`src/rtl/aha_code_region_arbiter.sv`:
```
`default_nettype none
// ============================================================================
// Module   : aha_code_region_arbiter
// Brief    : Two-master AHB-Lite arbiter for the code-region SRAM. M0 (CPU code
//            bus) has fixed priority; losing address phases are held and
//            replayed. Optional M1 starvation guard: AHA_CODE_ARB_FAIRNESS_EN.
// Revision : 1.0
// ============================================================================
module aha_code_region_arbiter #(
  parameter int unsigned MAX_WAIT = 8
) (
  input  logic        HCLK,
  input  logic        HRESETn,
  input  logic [1:0]  M0_HTRANS,
  input  logic [31:0] M0_HADDR,
  input  logic [2:0]  M0_HSIZE,
  input  logic        M0_HWRITE,
  input  logic [31:0] M0_HWDATA,
  output logic        M0_HREADYOUT,
  output logic [1:0]  M0_HRESP,
  output logic [31:0] M0_HRDATA,
  input  logic [1:0]  M1_HTRANS,
  input  logic [31:0] M1_HADDR,
  input  logic [2:0]  M1_HSIZE,
  input  logic        M1_HWRITE,
  input  logic [31:0] M1_HWDATA,
  output logic        M1_HREADYOUT,
  output logic [1:0]  M1_HRESP,
  output logic [31:0] M1_HRDATA,
  output logic        S_HSEL,
  output logic [1:0]  S_HTRANS,
  output logic [31:0] S_HADDR,
  output logic [2:0]  S_HSIZE,
  output logic        S_HWRITE,
  output logic [31:0] S_HWDATA,
  output logic        S_HREADY,
  input  logic        S_HREADYOUT,
  input  logic [1:0]  S_HRESP,
  input  logic [31:0] S_HRDATA
);

  localparam logic [7:0] MAX_WAIT_C = 8'(MAX_WAIT);

  typedef enum logic [1:0] {
    OWN_NONE = 2'd0,
    OWN_M0   = 2'd1,
    OWN_M1   = 2'd2
  } owner_e;

  owner_e      dp_owner;
  owner_e      dp_owner_nxt;
  logic        pend0, pend1;
  logic [31:0] hold_addr0, hold_addr1;
  logic [2:0]  hold_size0, hold_size1;
  logic        hold_write0, hold_write1;

  logic        live0, live1;
  logic        req0, req1;
  logic        slot;
  logic        force1;
  logic        grant0, grant1;
  logic [31:0] src_addr0, src_addr1;
  logic [2:0]  src_size0, src_size1;
  logic        src_write0, src_write1;

  // A master with a held request is stalled; the data-phase owner sees the slave.
  assign M0_HREADYOUT = (dp_owner == OWN_M0) ? S_HREADYOUT : ~pend0;
  assign M1_HREADYOUT = (dp_owner == OWN_M1) ? S_HREADYOUT : ~pend1;
  assign M0_HRESP     = (dp_owner == OWN_M0) ? S_HRESP : 2'b00;
  assign M1_HRESP     = (dp_owner == OWN_M1) ? S_HRESP : 2'b00;
  assign M0_HRDATA    = S_HRDATA;
  assign M1_HRDATA    = S_HRDATA;

  assign live0 = HRESETn & M0_HTRANS[1] & M0_HREADYOUT;
  assign live1 = HRESETn & M1_HTRANS[1] & M1_HREADYOUT;
  assign req0  = pend0 | live0;
  assign req1  = pend1 | live1;

  assign src_addr0  = pend0 ? hold_addr0  : M0_HADDR;
  assign src_size0  = pend0 ? hold_size0  : M0_HSIZE;
  assign src_write0 = pend0 ? hold_write0 : M0_HWRITE;
  assign src_addr1  = pend1 ? hold_addr1  : M1_HADDR;
  assign src_size1  = pend1 ? hold_size1  : M1_HSIZE;
  assign src_write1 = pend1 ? hold_write1 : M1_HWRITE;

  assign slot   = (dp_owner == OWN_NONE) | S_HREADYOUT;
  assign grant0 = slot & req0 & ~(req1 & force1);
  assign grant1 = slot & req1 & (~req0 | force1);

`ifdef AHA_CODE_ARB_FAIRNESS_EN
  logic [7:0] wait_cnt;

  assign force1 = (wait_cnt == MAX_WAIT_C);

  always_ff @(posedge HCLK) begin
    if (!HRESETn) begin
      wait_cnt <= 8'd0;
    end else if (grant1) begin
      wait_cnt <= 8'd0;
    end else if (pend1 && (wait_cnt != MAX_WAIT_C)) begin
      wait_cnt <= wait_cnt + 8'd1;
    end
  end

  logic unused_bits;
  assign unused_bits = ^{M0_HTRANS[0], M1_HTRANS[0]};
`else
  assign force1 = 1'b0;

  logic unused_bits;
  assign unused_bits = ^{M0_HTRANS[0], M1_HTRANS[0], MAX_WAIT_C};
`endif

  // Bursts may be interleaved with the other master, so every beat is NONSEQ.
  always_comb begin
    S_HSEL   = 1'b0;
    S_HTRANS = 2'b00;
    S_HADDR  = 32'd0;
    S_HSIZE  = 3'd0;
    S_HWRITE = 1'b0;
    if (grant0) begin
      S_HSEL   = 1'b1;
      S_HTRANS = 2'b10;
      S_HADDR  = src_addr0;
      S_HSIZE  = src_size0;
      S_HWRITE = src_write0;
    end else if (grant1) begin
      S_HSEL   = 1'b1;
      S_HTRANS = 2'b10;
      S_HADDR  = src_addr1;
      S_HSIZE  = src_size1;
      S_HWRITE = src_write1;
    end
  end

  always_comb begin
    S_HWDATA = 32'd0;
    S_HREADY = 1'b1;
    case (dp_owner)
      OWN_M0: begin
        S_HWDATA = M0_HWDATA;
        S_HREADY = S_HREADYOUT;
      end
      OWN_M1: begin
        S_HWDATA = M1_HWDATA;
        S_HREADY = S_HREADYOUT;
      end
      default: ;
    endcase
  end

  always_comb begin
    dp_owner_nxt = dp_owner;
    if (slot) begin
      if (grant0) begin
        dp_owner_nxt = OWN_M0;
      end else if (grant1) begin
        dp_owner_nxt = OWN_M1;
      end else begin
        dp_owner_nxt = OWN_NONE;
      end
    end
  end

  always_ff @(posedge HCLK) begin
    if (!HRESETn) begin
      dp_owner <= OWN_NONE;
    end else begin
      dp_owner <= dp_owner_nxt;
    end
  end

  always_ff @(posedge HCLK) begin
    if (!HRESETn) begin
      pend0       <= 1'b0;
      hold_addr0  <= 32'd0;
      hold_size0  <= 3'd0;
      hold_write0 <= 1'b0;
    end else if (grant0) begin
      pend0 <= 1'b0;
    end else if (live0) begin
      pend0       <= 1'b1;
      hold_addr0  <= M0_HADDR;
      hold_size0  <= M0_HSIZE;
      hold_write0 <= M0_HWRITE;
    end
  end

  always_ff @(posedge HCLK) begin
    if (!HRESETn) begin
      pend1       <= 1'b0;
      hold_addr1  <= 32'd0;
      hold_size1  <= 3'd0;
      hold_write1 <= 1'b0;
    end else if (grant1) begin
      pend1 <= 1'b0;
    end else if (live1) begin
      pend1       <= 1'b1;
      hold_addr1  <= M1_HADDR;
      hold_size1  <= M1_HSIZE;
      hold_write1 <= M1_HWRITE;
    end
  end

endmodule
`default_nettype wire

```
`config.mk`:
```
export PLATFORM = ihp-sg13g2
export DESIGN_NAME = aha_code_region_arbiter
export DESIGN_NICKNAME = d
export VERILOG_FILES = /design/src/rtl/aha_code_region_arbiter.sv
export SDC_FILE = /design/constraint.sdc
export NUM_CORES = 1
export LEC_CHECK = 0
export BUFFER_PORTS_ARGS = -buffer_cell sg13g2_buf_2
export CAP_MARGIN = 5
export CORE_ASPECT_RATIO = 0.75
export CORE_MARGIN = 35
export CORE_UTILIZATION = 41
export DETAILED_ROUTE_END_ITERATION = 7
export HOLD_SLACK_MARGIN = 0.02
export PLACE_DENSITY = 0.72
export SYNTH_ARGS = -nofsm -noshare
export SYNTH_HDL_FRONTEND = slang
export SYNTH_SLANG_ARGS = --single-unit
```
`constraint.sdc`:
```
create_clock -name HCLK -period 1.3 [get_ports HCLK]
set_clock_uncertainty 0.05 [all_clocks]
set_input_delay 0.13 -clock HCLK [delete_from_list [all_inputs] [get_ports HCLK]]
set_output_delay 0.13 -clock HCLK [all_outputs]
set_load 0.05 [all_outputs]
```
# Word level (Yosys, flattened, before mapping)
# Index checks and enable logic that the tools add are counted.
# word_totals
ff_bits	76
input_bits	177
out_inout_bits	142
word_cells	56
# classes
eq_ne	2
muxes	23
bitwise	16
reduce_logical	6
# op_table
op	count
2-to-1 mux 32 bit	4
one-hot mux 32 bit (2 select lines)	1
2-to-1 mux 3 bit	4
2-to-1 mux 2 bit	5
2-to-1 mux 1 bit	9
AND 1 bit	7
NOT 1 bit	6
OR reduction 2 bit	3
AND reduction 2 bit	2
OR 1 bit	3
equality test 2 x 1 -> 1 bit (second input constant)	1
equality test 2 bit (second input constant)	1
logical NOT 2 bit	1

# Depth between registers and ports, before layout
# Gate-level depths: netlist of run 1.
# depth
depth_word	8
depth_mapped	8
mapped_depth_nobuf	4

# Worst setup path after synthesis of run 1
# No wires, ideal clock.
# synth_timing
kind	input to output
start	input S_HREADYOUT
end	output S_HTRANS[1]
arrival_ns	1.257
t_required_ns	1.120
path_slack_ns	-0.137
stages	8
n_path_buf	4
cell_sequence	buf_4 -> nand2b_1 -> o21ai_1 -> a21o_1 -> buf_8 -> buf_8 -> o21ai_1 -> buf_1
# synth_between
elab_chain_cells	7
word_cells_on_any_way	13
classes_between	mux: 4; bitwise: 9
# synth_lines
element	line	source
from (decl)	37	input logic S_HREADYOUT,
2-to-1 mux 1 bit (on tied branches)	68, 67	
AND 1 bit (on tied branches)	75, 74	
OR 1 bit (on tied branches)	77, 76	
AND 1 bit / NOT 1 bit (equally long branches)	88	assign grant1 = slot & req1 & (~req0 | force1);
AND 1 bit	88	
2-to-1 mux 2 bit	127	end else if (grant1) begin
2-to-1 mux 2 bit *	121	if (grant0) begin
to (decl)	31	output logic [1:0] S_HTRANS,
# Every way passes the cells marked *; elsewhere a longest branch is shown, timed or not.

# Worst setup path in the final report of run 1
# layout_timing
start	register dp_owner[0]
end	output S_HADDR[26]
# layout_between
elab_chain_cells	8
word_cells_on_any_way	16
classes_between	eq/ne: 2; mux: 4; bitwise: 9; reduce/logical: 1
# layout_lines
element	line	source
from (decl)	50	owner_e dp_owner;
from (signal assigned)	169	dp_owner <= dp_owner_nxt;
equality test 2 bit / equality test 2 x 1 -> 1 bit (equally long branches)	68, 67	
2-to-1 mux 1 bit (on tied branches)	68, 67	
AND 1 bit (on tied branches)	75, 74	
OR 1 bit (on tied branches)	77, 76	
AND 1 bit / NOT 1 bit (equally long branches)	88	
AND 1 bit	88	
2-to-1 mux 32 bit	127	
2-to-1 mux 32 bit *	121	
to (decl)	32	output logic [31:0] S_HADDR,
# Marks and branches as above.

==> impl_metrics.toml, run 1 <==
[clock_network]
h-tree-depth = 4
cts_sinks = 76
cts_tree = "built"
clk_latency_ns = 0.29
cts_made_buffers = 17
clk_path_buf_depth = 2
cts_root_buffer = "buf_8"
path_clk_slew_ns = 0.03

[critical_path]
worstReg2RegEnd = "pend1$_SDFFE_PP0P_"
path_class = "flop to output pin"
required_ns = 1.12
ff2ff_setup_slack_ns = -0.22
critical_path.max_fanout = 8
r2r_start = "dp_owner[1]$_SDFFE_PN0P_"
start_kind = "flop"
arrival_ns = 1.44
r2r_cells = 16
endpoint_kind = "output pin"

[global_routing]
grt_pass1_wl_um = 44080
gr-total-overflow = 0
grt_max_degree = 17
grt_usage_pct = 7.973
grt_pass1_vias = 5611
antenna_found_initial = 0

[detailed_routing]
ant_nets = 0
vias = 5344
finalWirelength_um = 32220
routed.top_layer = "Metal4"
first_iter_violations = 337
wl_per_cell_um = 32.12
via_per_inst = 5.328
dr.pass1.iters = 4
route.metal4.wl_um = 1070
drc = 0
dr_wl_metal3_um = 13230
wl_metal2_um = 17920

[sta]
fin_crit_sh_pct = 124.2
finalSetupTns_ns = -22.43
rsz0062_at_grt = "yes"
setup_ws_ns = -0.3151
timing.fmax_ghz = 0.6192
slew_violations = 0
finalSetupViolCount = 115
drv_fanout = 1
final-hold-violation-count = 0
worstMarginPinSlew_ns = 0.1696
max-slew-margin-rel_pct = 93.24
whs_ns = 0.05095
fin_crit_ns = 1.615

[place]
numPortBuffers = 219
post-dp-hpwl_um = 24820
dp_worst_setup_slack_ns = -0.01757
dp.cells = 921
gp_congestion = 0.5527
placed_cell_area_um2 = 12230

[cells_and_area]
antenna_cells = 0
fillers = 1136
drive_gt1_share_pct = 32.90
final_nets = 1167
fin_cells = 1003
area_growth_pct = 50.16
final_area_um2 = 14870

[flow_run]
maxCapViolations = 0

[min_path]
worstHoldPathCells = 3
hold_start = "M1_HADDR[5]"
whs_endpoint = "hold_addr1[5]$_SDFFE_PN0P_"
hp-class = "primary input to flop"

[synthesis]
synth_top_area_share_pct = 37.61
ys_seq_elements = 76
synth_area_leader_cell = "dfrbpq_1"
yosys-top-cells-area = "dfrbpq_1 (38%), mux2_1 (20%), and2_1 (14%)"
synth_cell_type_count = 26
syn_area_um2 = 9901
synth_warnings = 1
netlist_instances = 653
ys_seq_area_share_pct = 37.61
synth_area_per_cell_um2 = 15.16

[die]
fp.dieH_um = 204.6
fp.dieW_um = 249.4
core_um2 = 23010
num_io_pins = 319
dieArea_um2 = 51030
start_util_pct = 43.03
nWellTaps = 0
rows = 34

[outcome]
violations = "max-fanout violations, negative setup slack"
status = "finished, violations left"

[pwr]
powerDensity_nw_per_um2 = 516.5
ir_drop_v = 0.01224
p_leak_nw = 658.2
[power by group]
| group | switching, mW | internal (mW) |
|---|---|---|
| combinational | 0.817 | 0.778 |
| sequential | 0.0251 | 3.26 |
| clock | 0.850 | 1.94 |
[how the worst max path moves through the flow]
stage | from | depth (start not counted) | to
final | dp_owner[0]$_SDFFE_PN0P_ | 8 | S_HADDR[26]
after global routing | dp_owner[0]$_SDFFE_PN0P_ | 8 | S_HADDR[13]
after CTS | dp_owner[0]$_SDFFE_PN0P_ | 7 | S_HADDR[6]
after detailed placement | HRESETn | 9 | S_HADDR[13]
after global placement | S_HREADYOUT | 9 | S_HADDR[15]
after floorplan | S_HREADYOUT | 8 | S_HTRANS[1]
[what timing repair did]
item,in CTS,in global routing
pin swaps,35,40
hold endpoints to repair,2,0
setup endpoints to repair,76,133
hold buffers,2,0
setup buffers,31,21
gates resized for setup,174,33
[area by class of cell]
| type | instances | area (µm²) | area share, % |
|---|---|---|---|
| Clock buffer | 28 | 829.2 | 5.577 |
| Clock inverter | 4 | 21.77 | 0.1464 |
| Inverter | 35 | 203.2 | 1.367 |
| Multi-Input combinational cell | 423 | 4864 | 32.72 |
| Sequential cell | 76 | 3729 | 25.08 |
| Tie cell | 77 | 558.8 | 3.759 |
| Timing Repair Buffer | 360 | 4661 | 31.35 |
[kinds of logic (layout without fill, tap and decap cells)]
kind of cell,Yosys count,in the layout,synth area share (%)
AOI/OAI and AO/OA,116,116,11.31
buffers and inverters,152,427,13.42
DFF,76,76,37.61
muxes,109,109,20.00
other,2,77,0.1466
and+or+nand+nor,198,198,17.52
[routing by layer]
layer   GRT usage (%)  vias to the layer above
Metal5              0                        -
Metal4         0.2762                        0
Metal1              -                     2768
Metal3          12.23                      125
Metal2          20.21                     2451
[Yosys cell counts]
cell type and instances:
nand2b_1 1, a21oi_1 40, dfrbpq_1 76, buf_16 3, a21oi_2 1, buf_4 1, nor2_1 3, tiehi 1
nor2b_2 1, and3_1 1, a22oi_1 33, nor3_1 1, buf_2 11, a21o_1 1, buf_1 93, o21ai_1 41
or2_1 1, buf_8 9, nor3_2 1, tielo 1, mux2_1 108, nor2b_1 1, inv_1 35, and2_1 149
nand2_1 39, mux2_2 1
[worst max-delay path: stages, from the launching register on]
cell and delay [ns]:
dfrbpq_2 0.21, buf_1 0.09, nor2_2 0.08, o21ai_1 0.10
a21o_1 0.16, buf_8 0.11, buf_8 0.08, o21ai_1 0.12
buf_4 0.17
[cell usage in the layout (no fill, tap or decap)]
master	synthesis	routed
mux2_2	1	1
nor2b_2	1	2
inv_2	0	7
tiehi	1	76
a21oi_1	40	38
and2_2	0	2
a21o_1	1	1
and2_1	149	147
buf_1	93	79
nand2b_1	1	1
buf_8	9	72
a21oi_2	1	3
nand2_2	0	2
nor3_2	1	1
and3_2	0	1
nor2_1	3	2
a22oi_1	33	33
dfrbpq_2	0	3
nor3_1	1	1
dfrbpq_1	76	73
tielo	1	1
nand2_1	39	37
buf_4	1	47
buf_2	11	166
o21ai_1	41	41
nor2_2	0	1
mux2_1	108	108
dlygate4sd3_1	0	2
inv_1	35	32
or2_1	1	1
buf_16	3	22
[through the flow]
stage	utilization (%)	power (mW)
4_1_cts	63.07	7.638
2_1_floorplan	-	4.307
3_3_place_gp	53.17	4.530
6_report	64.61	7.679
3_5_place_dp	53.17	4.543
5_1_grt	64.61	7.909
[registers in the layout (all words and copies together), names as in the netlist]
name,cells
hold_addr1,32
hold_size0,3
hold_addr0,32
pend0,1
pend1,1
hold_size1,3
hold_write1,1
dp_owner,2
hold_write0,1
No activity file was read; power rests on OpenSTA's default activity.
==> run 2: changes to the inputs <==
ABC_AREA = 1   (was default)
PLACE_DENSITY = 0.71   (was 0.72)
SKIP_CTS_REPAIR_TIMING = 1   (was default)
SKIP_LAST_GASP = 1   (was default)
==> run 2 against run 1 <==
The run still ends with max-fanout violations, negative setup slack unresolved. Flip-flop and latch count did not move. Synthesized area rose by 6.0%. Worst hold slack got worse by 0.037 ns. Count of clock-buffer cells in the layout did not move. Routed wire length rose by 5.5%. Non-clock buffer count rose by 21. Utilization rose by 0.22 points. Clock power barely moved. Fmax rose by 1.8%. Register-to-register slack improved by 0.22 ns. Sequential power rose by 2%. Final area rose by 6.3%. Largest cell class unchanged.
==> impl_metrics.toml, run 2 <==
[critical_path]
required_ns = 1.12
arrival_ns = 1.41
r2r_start = "dp_owner[1]$_SDFFE_PN0P_"
path_delay_family = "simple AND/OR/NAND/NOR gates"
path_class = "flop to output pin"
critical_path.max_fanout = 8
startpoint = "dp_owner[0]$_SDFFE_PN0P_"
critPathSlowestCell = "dfrbpq_2"
path_buf_inv = 4
slowest_delay_ns = 0.21
endpoint_kind = "output pin"
cp_cell_sequence = "inv_2 > nand2_2 > o21ai_1 > and2_2 > nor2_2 > nor2_2 > buf_8 > buf_8 > nand2_2 > nand2_2 > buf_8"
start_kind = "flop"

[pwr]
clock_power_share_pct = 33.4
pwr-share-comb_pct = 26.6
power_switching_mw = 2.060
pwr-share-seq_pct = 40.0
ir_drop_v = 0.01503
p_sw_share_pct = 24.71
powerDensity_nw_per_um2 = 527.3
p_leak_nw = 683.3
internal_power_mw = 6.276

[outcome]
violations = "max-fanout violations, negative setup slack"
status = "finished, violations left"

[detailed_routing]
finalWirelength_um = 34000
wl_per_cell_um = 27.24
dr.pass1.iters = 4
ant_nets = 0
drc = 0
via_per_inst = 5.111
first_iter_violations = 351
vias = 6379

[cells_and_area]
largestRegisters = "hold_addr0 (32), hold_addr1 (32)"
final_nets = 1412
final_area_um2 = 15810
final_common_cell = "buf_2"
post-route-util_pct = 64.84
area_growth_pct = 50.68
drive_gt1_share_pct = 36.22
mostFrequentLayoutCells = "buf_2 (179), nand2_1 (142), inv_1 (118), o21ai_1 (106), nand2_2 (81)"
antenna_cells = 0
fin_cells = 1248

[sta]
whs_ns = 0.01436
fin_crit_ns = 1.587
setup_ws_ns = -0.2868
drv_fanout = 1
final-hold-violation-count = 0
finalSetupViolCount = 68
fin_crit_sh_pct = 122.1
worstMarginPinSlew_ns = 0.2018
slew_violations = 0
timing.fmax_ghz = 0.6302
max-slew-margin-rel_pct = 91.95
rsz0062_at_grt = "yes"

[place]
post-dp-hpwl_um = 27970
numPortBuffers = 219
dp.cells = 1167
dp_worst_setup_slack_ns = -0.04919
gp_congestion = 0.6493
placed_cell_area_um2 = 13240

[global_routing]
gr-total-overflow = 0
antenna_found_initial = 0
grt_pass1_wl_um = 45550
grt_pass1_vias = 6197
grt_usage_pct = 7.710
grt_max_degree = 17

[die]
fp.dieH_um = 208.5
core_um2 = 24390
dieArea_um2 = 53120
num_io_pins = 319
nWellTaps = 0
start_util_pct = 43.03
rows = 35
fp.dieW_um = 254.7

[synthesis]
ys_seq_elements = 76
synth_area_leader_cell = "dfrbpq_1"
synth_cell_type_count = 25
synth_area_per_cell_um2 = 11.86
synth_top_area_share_pct = 35.48
netlist_instances = 885
ys.flop_type = "dfrbpq_1"
synth_most_common_cell = "nand2_1"
synthTopCellsByCount = "nand2_1 (217), inv_1 (116), o21ai_1 (106)"
yosys-top-cells-area = "dfrbpq_1 (35%), nand2_1 (15%), o21ai_1 (9.2%)"
synth_warnings = 1
syn_area_um2 = 10490
ys_seq_area_share_pct = 35.48

[clock_network]
clk_latency_ns = 0.29
cts_made_buffers = 17
h-tree-depth = 4
cts_root_buffer = "buf_8"
clk_path_buf_depth = 2
cts_sinks = 76
path_clk_slew_ns = 0.03
cts_tree = "built"

[flow_run]
maxCapViolations = 0

[min_path]
hold_start = "M0_HWRITE"
hp-class = "primary input to flop"
-- run 2: kinds of logic after synthesis --
family / after synthesis / synth area share, %
AO/OA/AOI/OAI: 181 / 15.68
other: 2 / 0.1383
buffers and inverters: 243 / 17.36
flip-flops: 76 / 35.48
AND/OR/NAND/NOR: 383 / 31.33
-- run 2: through the flow --
step                      setup TNS, ns  power (mW)
after CTS                        -20.14       7.921
after global placement         -0.07319       5.095
after floorplan                  -21.17       4.741
after global routing             -21.89       8.631
after detailed placement        -0.9707       5.118
final                            -11.93       8.337
-- run 2: power groups by stage --
stage               clock [mW]  sequential, mW  combinational, mW
global route              2.93            3.34               2.36
CTS                       2.82            3.34               1.76
finish                    2.78            3.34               2.21
detailed placement           0            3.37               1.75
global placement             0            3.36               1.73
floorplan                    0            3.35               1.39
-- run 2: cell type report --
class	instances	area, µm²
clock inverters	4	21.77
inverters	118	664.1
tie cells	77	558.8
fillers	1250	8575
flip-flops and latches	76	3727
repair buffers	381	4794
multi-input cells	564	5216
clock buffers	28	829.2
-- run 2: final timing paths --
| kind | cells after the start | slack (ns) | endpoint |
|---|---|---|---|
| worst max-delay path | 11 | -0.29 | S_HADDR[13] |
| worst min-delay path | 3 | 0.01 | hold_write0$_SDFFE_PN0P_ |
| worst max register to register | 12 | 0 | hold_addr1[23]$_SDFFE_PN0P_ |
| worst min register to register | 2 | 0.24 | hold_addr0[31]$_SDFFE_PN0P_ |
-- run 2: worst min-delay path: stages --
cell	delay [ns]
buf_2	0.07
o21ai_1	0.09
a21oi_1	0.04
-- run 2: layer usage --
metal	routed length [µm]	part of all wire [%]	vias to the layer above	track usage [%]
Metal1	-	-	3362	-
Metal2	17990	53	2857	18.12
Metal3	15060	44	158	13.19
Metal4	945	2.8	2	0.06546
Metal5	4	0.012	-	0
==> run 3: changes to the inputs <==
clock period = 2.01 ns   (was 1.3 ns; I/O delays follow)
==> run 3 against run 2 <==
Final area decreased by 16%. Sequential power is 35% lower. Critical path depth shrank 2. Die area stayed put. Sequential share of layout area grew 4.4 points. Cell count is 6.7% lower. Worst hold slack improved by 0.056 ns. Power decreased by 41%. First-iteration DRC count is 17% lower. The run ends with max-fanout violations unresolved. Register-to-register slack improved by 0.40 ns.
==> impl_metrics.toml, run 3 (synthesis results as in run 2) <==
[outcome]
violations = "max-fanout violations"
status = "finished, violations left"

[sta]
finalSetupViolCount = 0
worstMarginPinSlew_ns = 0.3331
drv_fanout = 1
fin_crit_ns = 1.855
rsz0062_at_grt = "no"
max-slew-margin-rel_pct = 86.71
fin_crit_sh_pct = 92.29
final-hold-violation-count = 0
finalSetupTns_ns = 0
timing.fmax_ghz = 0.5391
slew_violations = 0

[detailed_routing]
wl_per_cell_um = 27.51
finalWirelength_um = 32050
first_iter_violations = 292
route.metal4.wl_um = 1284
ant_nets = 0
via_per_inst = 5.097
dr_wl_metal3_um = 15700
dr.pass1.iters = 4
wl_metal2_um = 14260
vias = 5938
drc = 0

[pwr]
totalPowerFinal_mw = 4.915
clock_power_share_pct = 34.8
p_leak_nw = 756.7
internal_power_mw = 3.695
p_sw_share_pct = 24.81
power_switching_mw = 1.219
ir_drop_v = 0.03578
pwr-share-seq_pct = 43.9
pwr-share-comb_pct = 21.3
powerDensity_nw_per_um2 = 368.5

[clock_network]
path_clk_slew_ns = 0.03
cts_tree = "built"
h-tree-depth = 4
clk_latency_ns = 0.30
cts_made_buffers = 17
cts_sinks = 76
cts_root_buffer = "buf_8"
clk_path_buf_depth = 2

[place]
numPortBuffers = 219
gp_congestion = 0.6271
post-dp-hpwl_um = 28100

[die]
start_util_pct = 43.03
dieArea_um2 = 53120
core_um2 = 24390
nWellTaps = 0
rows = 35
fp.dieH_um = 208.5
num_io_pins = 319
fp.dieW_um = 254.7

[global_routing]
gr-total-overflow = 0
grt_pass1_vias = 6145
grt_usage_pct = 7.836
antenna_found_initial = 0
grt_pass1_wl_um = 45430
grt_max_degree = 17

[critical_path]
start_kind = "flop"
arrival_ns = 1.60
critical_path.max_fanout = 8
path_class = "flop to output pin"
required_ns = 1.76
endpoint_kind = "output pin"

[cells_and_area]
final_common_cell = "buf_2"
mostFrequentLayoutCells = "buf_2 (227), nand2_1 (217), inv_1 (120), o21ai_1 (106), buf_1 (77)"
fillers = 1487
antenna_cells = 0
drive_gt1_share_pct = 27.47
seqCellArea_um2 = 3725
multiInputGateArea_um2 = 4933
final_nets = 1340
largestRegisters = "hold_addr0 (32), hold_addr1 (32)"
area_growth_pct = 27.11

[flow_run]
maxCapViolations = 0

[min_path]
hp-class = "primary input to flop"
==> run 3: critical path, cell delays in order, from the launching register on <==
cell,delay (ns)
dfrbpq_1,0.22
buf_2,0.15
buf_1,0.14
buf_1,0.18
buf_1,0.18
nor2_1,0.06
a21oi_1,0.10
nand2_1,0.08
nand2_1,0.05
buf_2,0.15
==> run 3: final timing paths <==
path / startpoint / end / slack, ns / cells after the start
setup / recovery: pend0$_SDFFE_PP0P_ / S_HADDR[3] / 0.15 / 9
hold reg to reg: hold_addr0[3]$_SDFFE_PN0P_ / hold_addr0[3]$_SDFFE_PN0P_ / 0.24 / 2
hold / removal: M0_HADDR[27] / hold_addr0[27]$_SDFFE_PN0P_ / 0.07 / 3
setup reg to reg: dp_owner[0]$_SDFFE_PN0P_ / hold_addr1[2]$_SDFFE_PN0P_ / 0.40 / 12
==> run 3: routing by layer <==
metal / up-vias / track usage, % / part of all wire [%]
Metal5: - / 0.7331 / 2.5
Metal4: 26 / 0.6791 / 4.0
Metal3: 122 / 14.09 / 49
Metal2: 2580 / 16.00 / 44
Metal1: 3210 / - / -
==> run 3: cell type report <==
class                           instances  share of cell area (%)
Timing Repair Buffer                  309                   20.24
Clock inverter                          4                  0.1632
Inverter                              118                   4.870
Sequential cell                        76                   27.93
Tie cell                               77                   4.190
Multi-Input combinational cell        564                   36.99
Clock buffer                           17                   5.618
==> run 3: power by group through the flow <==
stage               logic, mW  clock network (mW)  registers (mW)
finish                   1.04                1.71            2.16
global route             1.12                1.80            2.16
CTS                      1.03                1.74            2.16
detailed placement       1.03                   0            2.18
global placement         1.02                   0            2.18
floorplan               0.845                   0            2.17
==> run 3: per-stage QoR <==
step	cell area, µm²	setup slack (ns)	utilization, %	cells	hold slack [ns]
global route	13340	0.003065	54.69	1165	0.04057
floorplan	11040	0.08535	-	960	0.2190
finish	13340	0.1549	54.69	1165	0.07045
detailed placement	12520	0.3287	51.35	1142	0.2349
CTS	13290	0.04387	54.51	1163	0.04569
global placement	12520	0.3417	51.35	1142	0.2304
